===== config.mk =====
export PLATFORM = asap7
export DESIGN_NAME = traffic_conflict_monitor_flat
export DESIGN_NICKNAME = d
export VERILOG_FILES = /design/src/rtl/traffic_pkg.sv /design/src/rtl/traffic_conflict_monitor_if.sv /design/src/rtl/approach_checker.sv /design/src/rtl/traffic_conflict_monitor.sv /design/src/flat_wrapper.sv
export SDC_FILE = /design/constraint.sdc
export NUM_CORES = 1
export LEC_CHECK = 0
export ABC_AREA = 1
export BUFFER_PORTS_ARGS = -buffer_cell BUFx2_ASAP7_75t_R
export CORE_MARGIN = 1
export CORE_UTILIZATION = 50
export CORNER = WC
export CTS_CLUSTER_SIZE = 16
export DETAILED_ROUTE_END_ITERATION = 12
export GPL_TIMING_DRIVEN = 0
export PLACE_DENSITY = 0.74
export SKIP_LAST_GASP = 1
export SLEW_MARGIN = 20
export SYNTH_ARGS = -nofsm -noshare
export SYNTH_HDL_FRONTEND = slang
export SYNTH_SLANG_ARGS = --single-unit

===== constraint.sdc =====
# times in ps, capacitances in fF
create_clock -name clk -period 420 [get_ports clk]
set_input_delay 63 -clock clk [delete_from_list [all_inputs] [get_ports clk]]
set_output_delay 63 -clock clk [all_outputs]
set_load 1 [all_outputs]

===== src/rtl/traffic_pkg.sv =====
// rtl/traffic_pkg.sv - shared constants and types for the traffic conflict monitor
//
// Purpose: lamp encodings {R,Y,G}, fault cause codes, approach indices and
// the monitor FSM state type, shared by the monitor top and its checkers.
// Ports: none (package).
package traffic_pkg;

  localparam logic [2:0] LAMP_RED = 3'b100;
  localparam logic [2:0] LAMP_YEL = 3'b010;
  localparam logic [2:0] LAMP_GRN = 3'b001;
  localparam logic [2:0] LAMP_OFF = 3'b000;

  localparam logic [2:0] FC_NONE     = 3'b000;
  localparam logic [2:0] FC_ENC      = 3'b001;
  localparam logic [2:0] FC_CONFLICT = 3'b010;
  localparam logic [2:0] FC_SHORT_Y  = 3'b011;
  localparam logic [2:0] FC_SKIP_Y   = 3'b100;

  localparam int M1 = 0;
  localparam int S  = 1;
  localparam int MT = 2;
  localparam int M2 = 3;

  typedef enum logic {
    ST_RUN   = 1'b0,
    ST_FAULT = 1'b1
  } state_e;

endpackage


===== src/rtl/traffic_conflict_monitor_if.sv =====
// rtl/traffic_conflict_monitor_if.sv - controller-to-lamp bus seen by the monitor
//
// Purpose: groups the controller lights, the fault clear request and the
// lamp/fault outputs of the monitor.
// Signals:
//   light_M1/S/MT/M2  [2:0]  controller lights {R,Y,G}
//   clear_fault              single-cycle request to leave FAULT
//   lamp_M1/S/MT/M2   [2:0]  lamp drive {R,Y,G}
//   fault                    high while in FAULT
//   fault_code        [2:0]  cause of the latched fault
//   fault_src         [3:0]  approaches involved, {M2,MT,S,M1}
// Modports: master = controller side, slave = monitor side.
interface traffic_conflict_monitor_if;
  logic [2:0] light_M1;
  logic [2:0] light_S;
  logic [2:0] light_MT;
  logic [2:0] light_M2;
  logic       clear_fault;
  logic [2:0] lamp_M1;
  logic [2:0] lamp_S;
  logic [2:0] lamp_MT;
  logic [2:0] lamp_M2;
  logic       fault;
  logic [2:0] fault_code;
  logic [3:0] fault_src;

  modport master (
    output light_M1, light_S, light_MT, light_M2, clear_fault,
    input  lamp_M1, lamp_S, lamp_MT, lamp_M2, fault, fault_code, fault_src
  );

  modport slave (
    input  light_M1, light_S, light_MT, light_M2, clear_fault,
    output lamp_M1, lamp_S, lamp_MT, lamp_M2, fault, fault_code, fault_src
  );
endinterface


===== src/rtl/approach_checker.sv =====
// rtl/approach_checker.sv - per-approach encoding and phase transition checks
//
// Purpose: remembers the previous light of one approach and how long it has
// been yellow, and flags invalid encodings, green->red without yellow and
// yellow held for fewer than MIN_YELLOW cycles.
// Ports:
//   clk, rst        clock, asynchronous active-low reset
//   light   [2:0]   current controller light {R,Y,G}
//   reload          reload history from light and clear the yellow counter
//   is_green        light is green
//   bad_enc         light is not one of red/yellow/green
//   skip_y          green->red transition this cycle
//   short_y         yellow left before MIN_YELLOW cycles
module approach_checker
  import traffic_pkg::*;
#(
  parameter int MIN_YELLOW = 3
) (
  input  logic       clk,
  input  logic       rst,
  input  logic [2:0] light,
  input  logic       reload,
  output logic       is_green,
  output logic       bad_enc,
  output logic       skip_y,
  output logic       short_y
);

  localparam int YW = $clog2(MIN_YELLOW + 1);
  localparam logic [YW-1:0] Y_MAX = YW'(MIN_YELLOW);

  logic [2:0]    prev_q;
  logic [YW-1:0] ycnt_q;

  always_ff @(posedge clk or negedge rst) begin
    if (!rst) begin
      prev_q <= LAMP_RED;
      ycnt_q <= '0;
    end else if (reload) begin
      prev_q <= light;
      ycnt_q <= '0;
    end else begin
      prev_q <= light;
      if (light == LAMP_YEL) begin
        if (ycnt_q != Y_MAX) ycnt_q <= ycnt_q + 1'b1;
      end else begin
        ycnt_q <= '0;
      end
    end
  end

  assign is_green = (light == LAMP_GRN);
  assign bad_enc  = !(light inside {LAMP_RED, LAMP_YEL, LAMP_GRN});
  assign skip_y   = (prev_q == LAMP_GRN) && (light == LAMP_RED);
  // ycnt_q counts the yellow cycles already seen, so leaving yellow is
  // legal once MIN_YELLOW of them have been registered.
  assign short_y  = (prev_q == LAMP_YEL) && (light != LAMP_YEL) && (ycnt_q < Y_MAX);

endmodule


===== src/rtl/traffic_conflict_monitor.sv =====
// rtl/traffic_conflict_monitor.sv - safety monitor between light controller and lamps
//
// Purpose: registers the controller lights onto the lamps, checks encodings,
// green conflicts and phase transitions, and on a violation latches a fault
// and flashes all lamps red until cleared with every input red.
// Ports:
//   clk, rst   clock, asynchronous active-low reset
//   bus        traffic_conflict_monitor_if.slave (lights in, lamps/fault out)
module traffic_conflict_monitor
  import traffic_pkg::*;
#(
  parameter int MIN_YELLOW   = 3,
  parameter int FAULT_FILTER = 2,
  parameter int FLASH_DIV    = 5
) (
  input  logic                         clk,
  input  logic                         rst,
  traffic_conflict_monitor_if.slave    bus
);

  localparam int FFW = $clog2(FAULT_FILTER + 1);
  localparam logic [FFW-1:0] FILT_MAX  = FFW'(FAULT_FILTER);
  localparam logic [FFW-1:0] FILT_LAST = FFW'(FAULT_FILTER - 1);
  localparam int FLW = $clog2(FLASH_DIV + 1);
  localparam logic [FLW-1:0] FLASH_LAST = FLW'(FLASH_DIV - 1);
  localparam logic [3:0][2:0] ALL_RED = {4{LAMP_RED}};
  localparam logic [3:0][2:0] ALL_OFF = {4{LAMP_OFF}};

  logic [3:0][2:0] light;
  logic [3:0]      is_green, bad_enc, skip_y, short_y;
  logic            reload;

  assign light[M1] = bus.light_M1;
  assign light[S]  = bus.light_S;
  assign light[MT] = bus.light_MT;
  assign light[M2] = bus.light_M2;

  for (genvar i = 0; i < 4; i++) begin : g_appr
    approach_checker #(.MIN_YELLOW(MIN_YELLOW)) u_chk (
      .clk      (clk),
      .rst      (rst),
      .light    (light[i]),
      .reload   (reload),
      .is_green (is_green[i]),
      .bad_enc  (bad_enc[i]),
      .skip_y   (skip_y[i]),
      .short_y  (short_y[i])
    );
  end

  // Conflict matrix: each illegal green pair marks both of its approaches.
  logic [3:0] conf_src;
  always_comb begin
    conf_src = '0;
    if (is_green[S] && is_green[M1]) begin conf_src[S] = 1'b1; conf_src[M1] = 1'b1; end
    if (is_green[S] && is_green[M2]) begin conf_src[S] = 1'b1; conf_src[M2] = 1'b1; end
    if (is_green[S] && is_green[MT]) begin conf_src[S] = 1'b1; conf_src[MT] = 1'b1; end
    if (is_green[MT] && is_green[M2]) begin conf_src[MT] = 1'b1; conf_src[M2] = 1'b1; end
  end

  logic           conflict, enc_bad;
  logic [FFW-1:0] conf_cnt_q, enc_cnt_q;
  logic           conf_trig, enc_trig;

  assign conflict  = |conf_src;
  assign enc_bad   = |bad_enc;
  assign conf_trig = conflict && (conf_cnt_q >= FILT_LAST);
  assign enc_trig  = enc_bad && (enc_cnt_q >= FILT_LAST);

  always_ff @(posedge clk or negedge rst) begin
    if (!rst) begin
      conf_cnt_q <= '0;
      enc_cnt_q  <= '0;
    end else if (reload) begin
      conf_cnt_q <= '0;
      enc_cnt_q  <= '0;
    end else begin
      if (!conflict) conf_cnt_q <= '0;
      else if (conf_cnt_q != FILT_MAX) conf_cnt_q <= conf_cnt_q + 1'b1;
      if (!enc_bad) enc_cnt_q <= '0;
      else if (enc_cnt_q != FILT_MAX) enc_cnt_q <= enc_cnt_q + 1'b1;
    end
  end

  // Winning cause in priority order.
  logic       trig;
  logic [2:0] win_code;
  logic [3:0] win_src;
  always_comb begin
    trig     = 1'b1;
    win_code = FC_NONE;
    win_src  = '0;
    if (conf_trig) begin
      win_code = FC_CONFLICT; win_src = conf_src;
    end else if (enc_trig) begin
      win_code = FC_ENC;      win_src = bad_enc;
    end else if (|skip_y) begin
      win_code = FC_SKIP_Y;   win_src = skip_y;
    end else if (|short_y) begin
      win_code = FC_SHORT_Y;  win_src = short_y;
    end else begin
      trig = 1'b0;
    end
  end

  state_e          state_q, state_d;
  logic [3:0][2:0] lamp_q, lamp_d;
  logic [2:0]      code_q, code_d;
  logic [3:0]      src_q, src_d;
  logic [FLW-1:0]  flash_cnt_q, flash_cnt_d;
  logic            flash_on_q, flash_on_d;

  always_ff @(posedge clk or negedge rst) begin
    if (!rst) state_q <= ST_RUN;
    else      state_q <= state_d;
  end

  always_comb begin
    state_d     = state_q;
    lamp_d      = light;
    code_d      = code_q;
    src_d       = src_q;
    flash_cnt_d = flash_cnt_q;
    flash_on_d  = flash_on_q;
    reload      = 1'b0;
    case (state_q)
      ST_RUN: begin
        if (trig) begin
          state_d     = ST_FAULT;
          lamp_d      = ALL_RED;
          code_d      = win_code;
          src_d       = win_src;
          flash_cnt_d = '0;
          flash_on_d  = 1'b1;
        end
      end
      ST_FAULT: begin
        if (bus.clear_fault && (light == ALL_RED)) begin
          state_d = ST_RUN;
          code_d  = FC_NONE;
          src_d   = '0;
          reload  = 1'b1;
        end else begin
          if (flash_cnt_q == FLASH_LAST) begin
            flash_cnt_d = '0;
            flash_on_d  = !flash_on_q;
          end else begin
            flash_cnt_d = flash_cnt_q + 1'b1;
          end
          lamp_d = flash_on_d ? ALL_RED : ALL_OFF;
        end
      end
      default: state_d = ST_RUN;
    endcase
  end

  always_ff @(posedge clk or negedge rst) begin
    if (!rst) begin
      lamp_q      <= ALL_RED;
      code_q      <= FC_NONE;
      src_q       <= '0;
      flash_cnt_q <= '0;
      flash_on_q  <= 1'b1;
    end else begin
      lamp_q      <= lamp_d;
      code_q      <= code_d;
      src_q       <= src_d;
      flash_cnt_q <= flash_cnt_d;
      flash_on_q  <= flash_on_d;
    end
  end

  assign bus.lamp_M1    = lamp_q[M1];
  assign bus.lamp_S     = lamp_q[S];
  assign bus.lamp_MT    = lamp_q[MT];
  assign bus.lamp_M2    = lamp_q[M2];
  assign bus.fault      = (state_q == ST_FAULT);
  assign bus.fault_code = code_q;
  assign bus.fault_src  = src_q;

endmodule

===== src/flat_wrapper.sv =====
// flat-port wrapper written by rule: the top's interface ports become plain ports
module traffic_conflict_monitor_flat import traffic_pkg::*;
#(
  parameter int MIN_YELLOW   = 3,
  parameter int FAULT_FILTER = 2,
  parameter int FLASH_DIV    = 5
)
  (clk, rst, bus_light_M1, bus_light_S, bus_light_MT, bus_light_M2, bus_clear_fault, bus_lamp_M1, bus_lamp_S, bus_lamp_MT, bus_lamp_M2, bus_fault, bus_fault_code, bus_fault_src);
  traffic_conflict_monitor_if bus_i ();
  input  logic clk;
  input  logic rst;
  input wire logic [$bits(bus_i.light_M1)-1:0] bus_light_M1;
  input wire logic [$bits(bus_i.light_S)-1:0] bus_light_S;
  input wire logic [$bits(bus_i.light_MT)-1:0] bus_light_MT;
  input wire logic [$bits(bus_i.light_M2)-1:0] bus_light_M2;
  input wire logic [$bits(bus_i.clear_fault)-1:0] bus_clear_fault;
  output wire logic [$bits(bus_i.lamp_M1)-1:0] bus_lamp_M1;
  output wire logic [$bits(bus_i.lamp_S)-1:0] bus_lamp_S;
  output wire logic [$bits(bus_i.lamp_MT)-1:0] bus_lamp_MT;
  output wire logic [$bits(bus_i.lamp_M2)-1:0] bus_lamp_M2;
  output wire logic [$bits(bus_i.fault)-1:0] bus_fault;
  output wire logic [$bits(bus_i.fault_code)-1:0] bus_fault_code;
  output wire logic [$bits(bus_i.fault_src)-1:0] bus_fault_src;
  assign bus_i.light_M1 = bus_light_M1;
  assign bus_i.light_S = bus_light_S;
  assign bus_i.light_MT = bus_light_MT;
  assign bus_i.light_M2 = bus_light_M2;
  assign bus_i.clear_fault = bus_clear_fault;
  assign bus_lamp_M1 = bus_i.lamp_M1;
  assign bus_lamp_S = bus_i.lamp_S;
  assign bus_lamp_MT = bus_i.lamp_MT;
  assign bus_lamp_M2 = bus_i.lamp_M2;
  assign bus_fault = bus_i.fault;
  assign bus_fault_code = bus_i.fault_code;
  assign bus_fault_src = bus_i.fault_src;
  traffic_conflict_monitor #(.MIN_YELLOW(MIN_YELLOW), .FAULT_FILTER(FAULT_FILTER), .FLASH_DIV(FLASH_DIV)) u_core (.clk(clk), .rst(rst), .bus(bus_i));
endmodule

==> out/results.md, run 1 <==
| Result | Reported | Unit |
| --- | --- | --- |
| Post-synthesis compound-gate area fraction | 15.26 | % |
| Total vias in the final route | 2734 | - |
| Commonest register cell after synthesis | DFFASRHQNx1_ASAP7_75t_R | - |
| WHS Path Cells | 2 | - |
| Worst-case reg-to-reg path depth | 10 | - |
| Largest vdd supply drop | 1966 | uV |
| Total wire length after detailed routing | 692 | um |
| Final period util | 107.9 | % |
| Fraction of layout instances using a drive strength above 1 | 32.16 | % |
| CTS clock-pin slew for the worst setup and hold paths | 71 | ps |
| Starting Density | 50.84 | % |
| TritonCTS clock tree | built | - |
| Share of async-settable or async-resettable flops after synthesis | 100.0 | % |
| Count of different cell masters after synthesis | 28 | - |
| Worst-case setup slack after placement | -130.3 | ps |
| Post-detailed-route count of antenna-violating nets | 0 | - |
| Number of storage elements in the synthesis netlist | 48 | - |
| Kind of capture point of the worst setup path | register | - |
| CTS Buf Count | 5 | - |
| Sequential fraction of the synthesis area | 44.81 | % |
| Post-route standard cell area excluding fillers | 52.34 | um^2 |
| Post-synthesis area per instance | 0.1386 | um^2 |
| Placement row count | 33 | - |
| Internal reg-to-reg setup slack | -33 | ps |
| Post-synthesis share of cell area spent on and, or, nand and nor gates | 29.73 | % |
| Number of filler cells placed in the layout | 465 | - |
| Maximum frequency from static timing analysis | 2.207 | GHz |
| Final #Nets | 440 | - |
| Number of clock sinks | 48 | - |
| CTS root buf | BUFx2_ASAP7_75t_R | - |
| Via count of the first global-routing pass | 2530 | - |
| Floorplan die width | 11.01 | um |
| Global-route wire length before repair | 1154 | um |
| Total half-perimeter wirelength after legalization and detailed placement | 547.3 | um |
| Leakage | 0.5193 | uW |
| Largest fanout on the critical path | 5 | - |
| Synthesis-to-finish area growth | 28.91 | % |
| Detailed-routed wire length on M4 | 53 | um |
| Detailed-route vias per instance | 5.557 | - |
| Die footprint | 121.2 | um^2 |
| Worst Hold Margin | 7.575 | ps |
| Largest stage delay, worst path | 114 | ps |
| N_diodes | 0 | - |
| Violations in the final reports | negative setup slack | - |
| Setup ws final | -33.03 | ps |
| Post-layout min period | 453.0 | ps |
| XOR/XNOR share of the synthesized area | 0.7899 | % |
| Hold Crit Class | in2reg | - |
| Vertical extent of the die | 11.01 | um |
| Slew headroom | 64.16 | % |
| Wire length on M3 | 360 | um |
| GRT Total Usage | 7.301 | % |
| I/O Pins | 35 | - |
| Final weighted congestion in routability-driven placement | 0.5453 | - |
| Largest net degree at the start of global routing | 25 | - |
| Critical path's most frequent cell | NAND2x2_ASAP7_75t_R | - |
| Placed cell area | 48.20 | um^2 |
| Post-synth design cell area | 40.61 | um^2 |
| Reg-to-reg critical path startpoint | u_core.g_appr[0].u_chk.prev_q[1] | - |
| Detailed Routing Iterations Pass 1 | 4 | - |
| CP arrival | 511 | ps |
| Worst min-delay path startpoint | bus_light_MT[2] | - |
| Skew final | 10.06 | ps |
| Ordered cell list for the critical path | BUFx3 > INVx2 > AND3x1 > NAND3x1 > NAND2x1 > NOR2x1 > NAND2x2 > OAI21x1 > NAND2x2 > BUFx6f | - |
| Adder-cell share of the synthesized area | 0 | % |
| Master of the slowest instance on the critical path | DFFASRHQNx1_ASAP7_75t_R | - |
| Pwr/cell area | 5376 | nW/um^2 |
| Clock Path Buffers | 2 | - |
| Final setup violation count | 21 | - |
| Required @ worst endpoint | 478 | ps |
| Total of max-cap violations | 0 | - |
| Transition time of the tightest slew-check pin | 114.7 | ps |
| Number of I/O port buffers | 34 | - |
| Startpoint type of the worst setup path | register | - |
| Setup TNS Final | -352.8 | ps |
| WL M2 | 261 | um |
| Standard cell core area | 79.87 | um^2 |
| Post-route core utilization | 65.53 | % |
| Total DRC errors in the routed layout | 0 | - |
| Launch point of the critical path | u_core.g_appr[0].u_chk.prev_q[1] | - |
| Endpoints failing hold | 0 | - |
| Run status | complete, but fails checks | - |
| Setup repair after global routing missed its margin | yes | - |
| Total congestion overflow | 0 | - |
| Final-report max-slew violation count | 0 | - |
| Worst skew pair latency | 87 | ps |
| Dominant combinational cell family by area after synthesis | simple AND/OR/NAND/NOR gates | - |
| Final routed wire length divided by cell count | 1.407 | um |
| Number of warnings printed during yosys synthesis | 1 | - |
| Total number of H-tree levels | 2 | - |
| First DRT Iteration DRCs | 53 | - |
| Setup Crit Path Kind | reg2reg | - |
| Post-synthesis cell count | 293 | - |
## state kept, by name, summed over array words and instances (netlist names)
name                        cells
u_core.bus.fault_src            4
u_core.bus.lamp_MT              3
u_core.flash_cnt_q              3
u_core.bus.fault                1
u_core.bus.lamp_M1              3
u_core.g_appr.u_chk.prev_q     12
u_core.conf_cnt_q               2
u_core.bus.lamp_S               3
u_core.flash_on_q               1
u_core.bus.lamp_M2              3
u_core.enc_cnt_q                2
u_core.g_appr.u_chk.ycnt_q      8
u_core.bus.fault_code           3
## cell usage after synthesis (2+ instances only)
cell                     count  area, um^2
NOR2x1_ASAP7_75t_R          41       3.587
NAND3x1_ASAP7_75t_R         15       2.406
OR5x1_ASAP7_75t_R            2      0.2333
AND3x1_ASAP7_75t_R           3      0.2624
NAND2x2_ASAP7_75t_R          2      0.2916
NAND2x1_ASAP7_75t_R         29       2.537
OA21x2_ASAP7_75t_R          15       1.531
AOI21x1_ASAP7_75t_R         12       1.400
BUFx2_ASAP7_75t_R            4      0.2916
OR3x1_ASAP7_75t_R            5      0.4374
AND2x2_ASAP7_75t_R           8      0.6998
INVx2_ASAP7_75t_R            3      0.1750
NOR2x2_ASAP7_75t_R           5      0.7290
BUFx12f_ASAP7_75t_R          2      0.5249
OAI21x1_ASAP7_75t_R         26       3.033
DFFASRHQNx1_ASAP7_75t_R     48       18.20
INVx1_ASAP7_75t_R           60       2.624
XOR2x2_ASAP7_75t_R           2      0.3208
AND3x4_ASAP7_75t_R           2      0.4082
## placed cells by master, fill, tap and decap left out, types with 5 or more instances in the layout
master and n:
BUFx2_ASAP7_75t_R 76, BUFx3_ASAP7_75t_R 6, OA21x2_ASAP7_75t_R 15, OR3x1_ASAP7_75t_R 5, AND2x2_ASAP7_75t_R 8, TIEHIx1_ASAP7_75t_R 48
INVx2_ASAP7_75t_R 6, NOR2x2_ASAP7_75t_R 6, INVx1_ASAP7_75t_R 57, DFFASRHQNx1_ASAP7_75t_R 48, NOR2x1_ASAP7_75t_R 40, AOI21x1_ASAP7_75t_R 12
OAI21x1_ASAP7_75t_R 26, NAND2x1_ASAP7_75t_R 27, NAND3x1_ASAP7_75t_R 15
## worst max-delay path, delay by kind of cell (launching register included)
| family | cells | cell delay [ps] |
|---|---|---|
| buf+inv | 3 | 90 |
| compound gates | 1 | 27 |
| simple gates | 6 | 190 |
| flops | 1 | 114 |
## timing repair
action,4_1_cts,5_1_grt
gates cloned,0,1
gates resized for setup,1,9
endpoints found under the setup margin,20,24
endpoints found under the hold margin,60,12
setup buffers,9,7
hold buffers,19,6
pin swaps,7,17
## stage by stage
step,power [uW],cells
after global routing,293.4,492
after floorplan,206.3,340
after CTS,280.7,478
final,281.4,492
after detailed placement,230.9,442
after global placement,227.8,440
## layout make-up
type / count / area (um^2) / share of cell area [%]
Tie cell: 48 / 2.100 / 4.011
Sequential cell: 48 / 18.20 / 34.76
Tap cell: 66 / 1.925 / 3.677
Multi-Input combinational cell: 173 / 18.76 / 35.85
Timing Repair Buffer: 78 / 6.284 / 12.01
Buffer: 6 / 0.8748 / 1.671
Clock buffer: 5 / 0.3645 / 0.6964
Inverter: 65 / 3.368 / 6.435
Clock inverter: 3 / 0.4666 / 0.8914
## path summary, 6_finish.rpt
check	to
worst max-delay path	u_core.bus.fault
worst min-delay path	u_core.g_appr[2].u_chk.prev_q[2]
worst max register to register	u_core.bus.fault
worst min register to register	u_core.bus.fault_code[0]
max in group asynchronous	u_core.g_appr[0].u_chk.prev_q[2]
min in group asynchronous	u_core.g_appr[2].u_chk.prev_q[2]
## per-layer routing
| metal | GRT usage, % | share of wire (%) | up-vias |
|---|---|---|---|
| M3 | 15.29 | 52 | 114 |
| M6 | 0 | 0 | 0 |
| M1 | - | - | 1117 |
| M4 | 2.016 | 7.7 | 21 |
| M7 | 0 | 0 | - |
| M5 | 1.854 | 2.5 | 0 |
| M2 | 16.34 | 38 | 1482 |
## where the power goes
part	total, uW	switching [uW]	internal [uW]	leakage [uW]
Sequential	117	12.0	105	0.109
Combinational	116	61.0	54.6	0.402
Clock	48.5	35.4	13.0	0.00873
Total	281	108	172	0.519
## cells by family (layout without fill, tap and decap cells)
group           count (synthesis)  count (layout)
simple gates                  116             116
buf+inv                        71             157
compound gates                 55              55
flops                          48              48
xor+xnor                        2               2
other cells                     1              48
No activity file was read; power rests on OpenSTA's default activity.
==> run 2: changes to the inputs <==
--- a/config.mk
+++ b/config.mk
@@ -13,7 +13,7 @@
 export CTS_CLUSTER_SIZE = 16
 export DETAILED_ROUTE_END_ITERATION = 12
 export GPL_TIMING_DRIVEN = 0
-export PLACE_DENSITY = 0.74
+export PLACE_DENSITY = 0.71
 export SKIP_LAST_GASP = 1
 export SLEW_MARGIN = 20
 export SYNTH_ARGS = -nofsm -noshare
==> constraint.sdc (replaced) <==
# times in ps, capacitances in fF
create_clock -name clk -period 430 [get_ports clk]
set_input_delay 64.5 -clock clk [delete_from_list [all_inputs] [get_ports clk]]
set_output_delay 64.5 -clock clk [all_outputs]
set_load 1 [all_outputs]
==> run 2 against run 1 <==
  * The run still ends with negative setup slack unresolved
  * Clock skew decreased by 0.97 ps
  * Final cell count down 0.61%
  * Register-to-register slack better by 24 ps
  * Combinational power is essentially flat
  * Power fell by 0.36%
  * Critical path depth is 1 higher
  * Critical endpoint is now u_core.flash_cnt_q[1]
==> out/results.md, run 2 (synthesized netlist as in run 1, its figures left out) <==
| Result | Reported | Unit | vs previous |
| --- | --- | --- | --- |
| CTS Buf Count | 5 | - | unchanged |
| TritonCTS clock tree | built | - |  |
| Reg-to-reg critical path startpoint | u_core.g_appr[1].u_chk.prev_q[2] | - |  |
| Skew final | 9.082 | ps | -0.9741 ps |
| Final weighted congestion in routability-driven placement | 0.5680 | - | +4.2% |
| Number of I/O port buffers | 34 | - | unchanged |
| Total congestion overflow | 0 | - | unchanged |
| Top layer reached by signal wires | M5 | - |  |
| Standard cell core area | 79.87 | um^2 | unchanged |
| WL M2 | 251 | um | -3.8% |
| Maximum frequency from static timing analysis | 2.279 | GHz | +3.2% |
| Largest net degree at the start of global routing | 24 | - | -4.0% |
| Startpoint type of the worst setup path | register | - |  |
| Master of the slowest instance on the critical path | DFFASRHQNx1_ASAP7_75t_R | - |  |
| Clock Path Buffers | 2 | - | unchanged |
| Kind of cell with the highest combined delay on the critical path | simple AND/OR/NAND/NOR gates | - |  |
| WHS Path Cells | 2 | - | unchanged |
| CTS clock-pin slew for the worst setup and hold paths | 62 | ps | -9 ps |
| Leakage | 0.5151 | uW | -0.80% |
| Number of filler cells placed in the layout | 447 | - | -3.9% |
| Max FFs per register | 12 | - | unchanged |
| Starting Density | 50.84 | % | unchanged |
| Total DRC errors in the routed layout | 0 | - | unchanged |
| Most common cell after layout, fill and taps aside | BUFx2_ASAP7_75t_R | - |  |
| First DRT Iteration DRCs | 54 | - | +1.9% |
| Post-layout min period | 438.8 | ps | -14.18 ps |
| Total number of H-tree levels | 2 | - | unchanged |
| Slew headroom | 65.17 | % | +1.0 points |
| Kind of capture point of the worst setup path | register | - |  |
| Final setup violation count | 11 | - | -48% |
| Register ranked first by flip-flop count | u_core.g_appr.u_chk.prev_q | - |  |
| Detailed-route vias per instance | 5.538 | - | -0.34% |
| Post-detailed-route count of antenna-violating nets | 0 | - | unchanged |
| Required @ worst endpoint | 482 | ps | +4 ps |
| Total wire length after detailed routing | 675 | um | -2.5% |
| Placement row count | 33 | - | unchanged |
| Number of stages on the worst setup path | 11 | - | +1 |
| Worst Hold Margin | 8.268 | ps | +0.6924 ps |
| Detailed Routing Iterations Pass 1 | 3 | - | -1 |
| Setup repair after global routing missed its margin | yes | - |  |
| Number of buffer and inverter stages on the critical path | 2 | - | -1 |
| Final period util | 102.1 | % | -5.8 points |
| Wire length on M3 | 356 | um | -1.1% |
| Setup Crit Path Kind | reg2reg | - |  |
| Global-route wire length before repair | 1146 | um | -0.69% |
| Largest stage delay, worst path | 106 | ps | -8 ps |
| I/O Pins | 35 | - | unchanged |
| Final routed wire length divided by cell count | 1.380 | um | -1.9% |
| Area of combinational cells with multiple inputs | 18.88 | um^2 | +0.62% |
| Floorplan die width | 11.01 | um | unchanged |
| Largest fanout on the critical path | 5 | - | unchanged |
| Violations in the final reports | negative setup slack | - |  |
| Detailed-routed wire length on M4 | 54 | um | +1.9% |
| Final #Nets | 437 | - | -0.68% |
| Synthesis-to-finish area growth | 28.26 | % |  |
| N_diodes | 0 | - | unchanged |
| Largest vdd supply drop | 1925 | uV | -2.0% |
| Endpoints failing hold | 0 | - | unchanged |
| Worst skew pair latency | 84 | ps | -4 ps |
| Number of clock sinks | 48 | - | unchanged |
| CTS root buf | BUFx2_ASAP7_75t_R | - |  |
| CP arrival | 491 | ps | -20 ps |
| Hold Crit Class | in2reg | - |  |
| Run status | complete, but fails checks | - |  |
| Transition time of the tightest slew-check pin | 111.5 | ps | -3.239 ps |
| Via count of the first global-routing pass | 2569 | - | +1.5% |
| Vertical extent of the die | 11.01 | um | unchanged |
| Worst min-delay path startpoint | bus_light_M1[2] | - |  |
| Ordered cell list for the critical path | BUFx3 > NAND3x1 > NOR2x1 > OAI21x1 > NAND2x1 > NOR2x1 > NAND2x2 > OAI21x1 > NAND2x2 > BUFx12f > OAI21x1 | - |  |
| Die footprint | 121.2 | um^2 | unchanged |
| Top library cells by usage in the layout, fill and taps aside | BUFx2_ASAP7_75t_R (72), INVx1_ASAP7_75t_R (58), DFFASRHQNx1_ASAP7_75t_R (48), TIEHIx1_ASAP7_75t_R (48), NOR2x1_ASAP7_75t_R (39) | - |  |
| Launch point of the critical path | u_core.g_appr[1].u_chk.prev_q[2] | - |  |
| Final-report max-slew violation count | 0 | - | unchanged |
| Pwr/cell area | 5384 | nW/um^2 | +0.14% |
| Critical path's most frequent cell | OAI21x1_ASAP7_75t_R | - |  |
| Worst-case reg-to-reg path depth | 11 | - | +1 |
| Total half-perimeter wirelength after legalization and detailed placement | 551.2 | um | +0.71% |
| Register area | 18.20 | um^2 | unchanged |
| Setup ws final | -8.845 | ps | +24.18 ps |
| Total vias in the final route | 2708 | - | -0.95% |
| GRT Total Usage | 7.232 | % | -0.069 points |
| Worst-case setup slack after placement | -123.1 | ps | +7.237 ps |
| Fraction of layout instances using a drive strength above 1 | 31.91 | % | -0.24 points |
| Total of max-cap violations | 0 | - | unchanged |
## run 2: changes by cell type in the layout (fill, tap and decap cells not counted), sizes merged
cell	before	now
BUF	89	88
CKINVDC	2	1
INV	66	65
## run 2: repair_timing
item                                   CTS  global route
gates resized for setup                  5             4
cloned                                   1             0
hold buffers                            16             3
pin swaps                               15             7
setup endpoints to repair               16            19
setup buffers                           13             6
endpoints found under the hold margin   60             3
## run 2: worst register-to-register path, delay by kind of cell, from the launching register on
| kind | cells | stage delay (ps) |
|---|---|---|
| flops | 1 | 106 |
| compound gates | 3 | 72 |
| buf+inv | 2 | 74 |
| simple gates | 6 | 156 |
## run 2: final timing paths
path                                                         end  slack [ps]
worst min register to register           u_core.bus.fault_src[0]          79
min in group asynchronous       u_core.g_appr[0].u_chk.prev_q[2]          13
worst min-delay path            u_core.g_appr[0].u_chk.prev_q[2]           8
worst max register to register             u_core.flash_cnt_q[1]          -9
max in group asynchronous                      u_core.flash_on_q         365
worst max-delay path                       u_core.flash_cnt_q[1]          -9
## run 2: final cells by class
type                            instances  share of cell area, %
Buffer                                  6                  1.680
Clock buffer                            7                  1.232
Clock inverter                          1                 0.1400
Inverter                               65                  6.439
Multi-Input combinational cell        173                  36.25
Sequential cell                        48                  34.94
Tap cell                               66                  3.695
Tie cell                               48                  4.031
Timing Repair Buffer                   75                  11.59
## run 2: where the power goes
part | internal, uW | switching (uW) | leakage (uW) | total (uW)
clock network | 19.6 | 31.4 | 0.0110 | 51.1
registers | 102 | 11.6 | 0.109 | 114
logic | 54.0 | 60.8 | 0.396 | 115
total | 176 | 104 | 0.515 | 280
## run 2: routing by layer
layer,GRT usage (%),up-vias
M2,15.70,1472
M1,-,1111
M5,1.477,0
M6,0,0
M4,2.280,20
M3,15.57,105
M7,0,-
## run 2: per-stage QoR
step / utilization, % / instances / area (um^2) / setup TNS (ps) / power (uW)
2_1_floorplan: - / 340 / 43.20 / -55.80 / 201.5
4_1_cts: 64.18 / 480 / 51.26 / -142.8 / 278.3
6_report: 65.21 / 489 / 52.08 / -55.08 / 280.4
3_5_place_dp: 60.28 / 442 / 48.14 / -2302 / 225.3
3_3_place_gp: 59.60 / 440 / 47.60 / -2228 / 222.5
5_1_grt: 65.21 / 489 / 52.08 / -227.5 / 292.2
==> run 3: changes to the inputs <==
--- a/config.mk
+++ b/config.mk
@@ -8,12 +8,10 @@
 export ABC_AREA = 1
 export BUFFER_PORTS_ARGS = -buffer_cell BUFx2_ASAP7_75t_R
 export CORE_MARGIN = 1
-export CORE_UTILIZATION = 50
+export CORE_UTILIZATION = 40
 export CORNER = WC
-export CTS_CLUSTER_SIZE = 16
 export DETAILED_ROUTE_END_ITERATION = 12
 export GPL_TIMING_DRIVEN = 0
-export PLACE_DENSITY = 0.71
 export SKIP_LAST_GASP = 1
 export SLEW_MARGIN = 20
 export SYNTH_ARGS = -nofsm -noshare
==> run 3 against run 2 <==
  * Largest cell class unchanged
  * Non-clock buffer count rose by 3
  * Final cell count grew 2.2%
  * Fmax about the same
  * First-iteration DRC count fell by 24%
  * The run still ends with negative setup slack unresolved
  * Register-to-register slack barely moved
==> out/results.md, run 3 (synthesized netlist as in run 1, its figures left out) <==
| Result | Reported | Unit | vs previous |
| --- | --- | --- | --- |
| Run status | complete, but fails checks | - |  |
| Violations in the final reports | negative setup slack | - |  |
| Leakage | 0.5244 | uW | +1.8% |
| Die footprint | 145.8 | um^2 | +20% |
| I/O Pins | 35 | - | unchanged |
| Master of the slowest instance on the critical path | DFFASRHQNx1_ASAP7_75t_R | - |  |
| Largest stage delay, worst path | 108 | ps | +2 ps |
| Final setup violation count | 12 | - | +1 |
| Starting Density | 40.47 | % | -10 points |
| Number of stages on the worst setup path | 11 | - | unchanged |
| Worst-case reg-to-reg path depth | 11 | - | unchanged |
| Top library cells by usage in the layout, fill and taps aside | BUFx2_ASAP7_75t_R (77), INVx1_ASAP7_75t_R (58), DFFASRHQNx1_ASAP7_75t_R (48), TIEHIx1_ASAP7_75t_R (48), NOR2x1_ASAP7_75t_R (40) | - |  |
| Setup Crit Path Kind | reg2reg | - |  |
| Global-route wire length before repair | 1215 | um | +6.0% |
| Detailed Routing Iterations Pass 1 | 4 | - | +1 |
| Total half-perimeter wirelength after legalization and detailed placement | 575.2 | um | +4.4% |
| CTS root buf | BUFx2_ASAP7_75t_R | - |  |
| CP arrival | 496 | ps | +5 ps |
| Total of max-cap violations | 0 | - | unchanged |
| Transition time of the tightest slew-check pin | 118.0 | ps | +6.522 ps |
| Skew final | 10.36 | ps | +1.280 ps |
| Clock Path Buffers | 2 | - | unchanged |
| Kind of cell with the highest combined delay on the critical path | simple AND/OR/NAND/NOR gates | - |  |
| Hold Crit Class | in2reg | - |  |
| Largest net degree at the start of global routing | 24 | - | unchanged |
| N_diodes | 0 | - | unchanged |
| CTS Buf Count | 5 | - | unchanged |
| Number of I/O port buffers | 34 | - | unchanged |
| Largest vdd supply drop | 1946 | uV | +1.1% |
| Final #Nets | 440 | - | +0.69% |
| Register ranked first by flip-flop count | u_core.g_appr.u_chk.prev_q | - |  |
| Worst Hold Margin | 10.15 | ps | +1.883 ps |
| Critical path's most frequent cell | NAND2x2_ASAP7_75t_R | - |  |
| Total congestion overflow | 0 | - | unchanged |
| CTS clock-pin slew for the worst setup and hold paths | 68 | ps | +6 ps |
| Max FFs per register | 12 | - | unchanged |
| Setup ws final | -8.996 | ps | -0.1516 ps |
| Ordered cell list for the critical path | INVx1 > NAND3x1 > NOR2x1 > NOR2x1 > NAND2x2 > INVx2 > NAND2x2 > OAI21x1 > NAND2x2 > BUFx12f > OAI21x1 | - |  |
| Worst-case setup slack after placement | -125.3 | ps | -2.199 ps |
| Slew headroom | 63.13 | % | -2.0 points |
| GRT Total Usage | 6.478 | % | -0.75 points |
| Kind of capture point of the worst setup path | register | - |  |
| Largest fanout on the critical path | 5 | - | unchanged |
| Total DRC errors in the routed layout | 0 | - | unchanged |
| Final routed wire length divided by cell count | 1.444 | um | +4.6% |
| WHS Path Cells | 2 | - | unchanged |
| Number of buffer and inverter stages on the critical path | 3 | - | +1 |
| Maximum frequency from static timing analysis | 2.278 | GHz | about the same |
| Post-detailed-route count of antenna-violating nets | 0 | - | unchanged |
| Setup repair after global routing missed its margin | yes | - |  |
| Post-layout min period | 439.0 | ps | +0.1516 ps |
| Most common cell after layout, fill and taps aside | BUFx2_ASAP7_75t_R | - |  |
| Final-report max-slew violation count | 0 | - | unchanged |
| Detailed-route vias per instance | 5.454 | - | -1.5% |
| Standard cell core area | 100.3 | um^2 | +26% |
| Total vias in the final route | 2727 | - | +0.70% |
| Floorplan die width | 12.08 | um | +9.7% |
| Placement row count | 37 | - | +12% |
| Final period util | 102.1 | % | about the same |
| Number of clock sinks | 48 | - | unchanged |
| Endpoints failing hold | 0 | - | unchanged |
| Total number of H-tree levels | 2 | - | unchanged |
| Fraction of layout instances using a drive strength above 1 | 32.39 | % | +0.48 points |
| Vertical extent of the die | 12.08 | um | +9.7% |
| Total wire length after detailed routing | 722 | um | +7.0% |
| Placed Cells | 450 | - | +1.8% |
| Startpoint type of the worst setup path | register | - |  |
| First DRT Iteration DRCs | 41 | - | -24% |
| Worst skew pair latency | 88 | ps | +5 ps |
| TritonCTS clock tree | built | - |  |
| Via count of the first global-routing pass | 2597 | - | +1.1% |
| Required @ worst endpoint | 487 | ps | +5 ps |
| Post-route non-filler standard cell count | 500 | - | +2.2% |
| Pwr/cell area | 5317 | nW/um^2 | -1.2% |
| Final weighted congestion in routability-driven placement | 0.5593 | - | -1.5% |
| Synthesis-to-finish area growth | 29.41 | % |  |
[run 3: worst paths after layout]
kind	slack (ps)	from	to
worst max register to register	-9	u_core.g_appr[2].u_chk.prev_q[0]	u_core.flash_cnt_q[1]
worst max-delay path	-9	u_core.g_appr[2].u_chk.prev_q[0]	u_core.flash_cnt_q[1]
max in group asynchronous	344	rst	u_core.bus.lamp_S[2]
worst min-delay path	10	bus_light_MT[2]	u_core.g_appr[2].u_chk.prev_q[2]
worst min register to register	79	u_core.bus.fault_code[0]	u_core.bus.fault_code[0]
min in group asynchronous	27	rst	u_core.g_appr[1].u_chk.prev_q[2]
[run 3: worst reg2reg max path, stage delays in order, from the launching register on]
cell,delay (ps)
DFFASRHQNx1_ASAP7_75t_R,108
INVx1_ASAP7_75t_R,24
NAND3x1_ASAP7_75t_R,32
NOR2x1_ASAP7_75t_R,30
NOR2x1_ASAP7_75t_R,27
NAND2x2_ASAP7_75t_R,22
INVx2_ASAP7_75t_R,20
NAND2x2_ASAP7_75t_R,20
OAI21x1_ASAP7_75t_R,42
NAND2x2_ASAP7_75t_R,31
BUFx12f_ASAP7_75t_R,36
OAI21x1_ASAP7_75t_R,18
[run 3: layout make-up]
class	instances	area (um^2)
Fill cell	571	47.79
Tie cell	48	2.100
Inverter	65	3.353
Sequential cell	48	18.20
Clock buffer	6	0.5395
Buffer	6	0.8748
Clock inverter	2	0.1750
Multi-Input combinational cell	173	18.88
Timing Repair Buffer	78	6.269
Tap cell	74	2.158
[run 3: repair_timing]
item,CTS,global route
endpoints found under the setup margin,18,24
setup buffers,9,7
gates resized for setup,5,7
hold buffers,21,4
cloned,0,1
pin swaps,12,17
hold endpoints to repair,61,13
[run 3: report_power, final]
| group | internal [uW] | total [uW] | switching (uW) |
|---|---|---|---|
| registers | 102 | 114 | 11.7 |
| logic | 53.7 | 114 | 59.9 |
| clock network | 17.6 | 51.2 | 33.6 |
| total | 174 | 279 | 105 |
[run 3: layer usage]
metal,share of wire (%),wire length (um),global-route usage (%),vias to the layer above
M1,-,-,-,1117
M6,0,0,0,0
M5,2.5,18,1.845,0
M3,50,361,13.12,113
M4,8.2,59,2.216,16
M2,39,283,14.59,1481
M7,0,0,0,-
[run 3: metrics by stage]
step	util, %	power (uW)	cell area [um^2]	setup TNS (ps)
2_1_floorplan	-	201.5	43.20	-55.80
3_3_place_gp	47.68	223.3	47.84	-2339
3_5_place_dp	48.21	225.4	48.38	-2369
4_1_cts	51.28	281.0	51.45	-45.26
5_1_grt	52.37	292.4	52.55	-353.2
6_report	52.37	279.4	52.55	-56.77
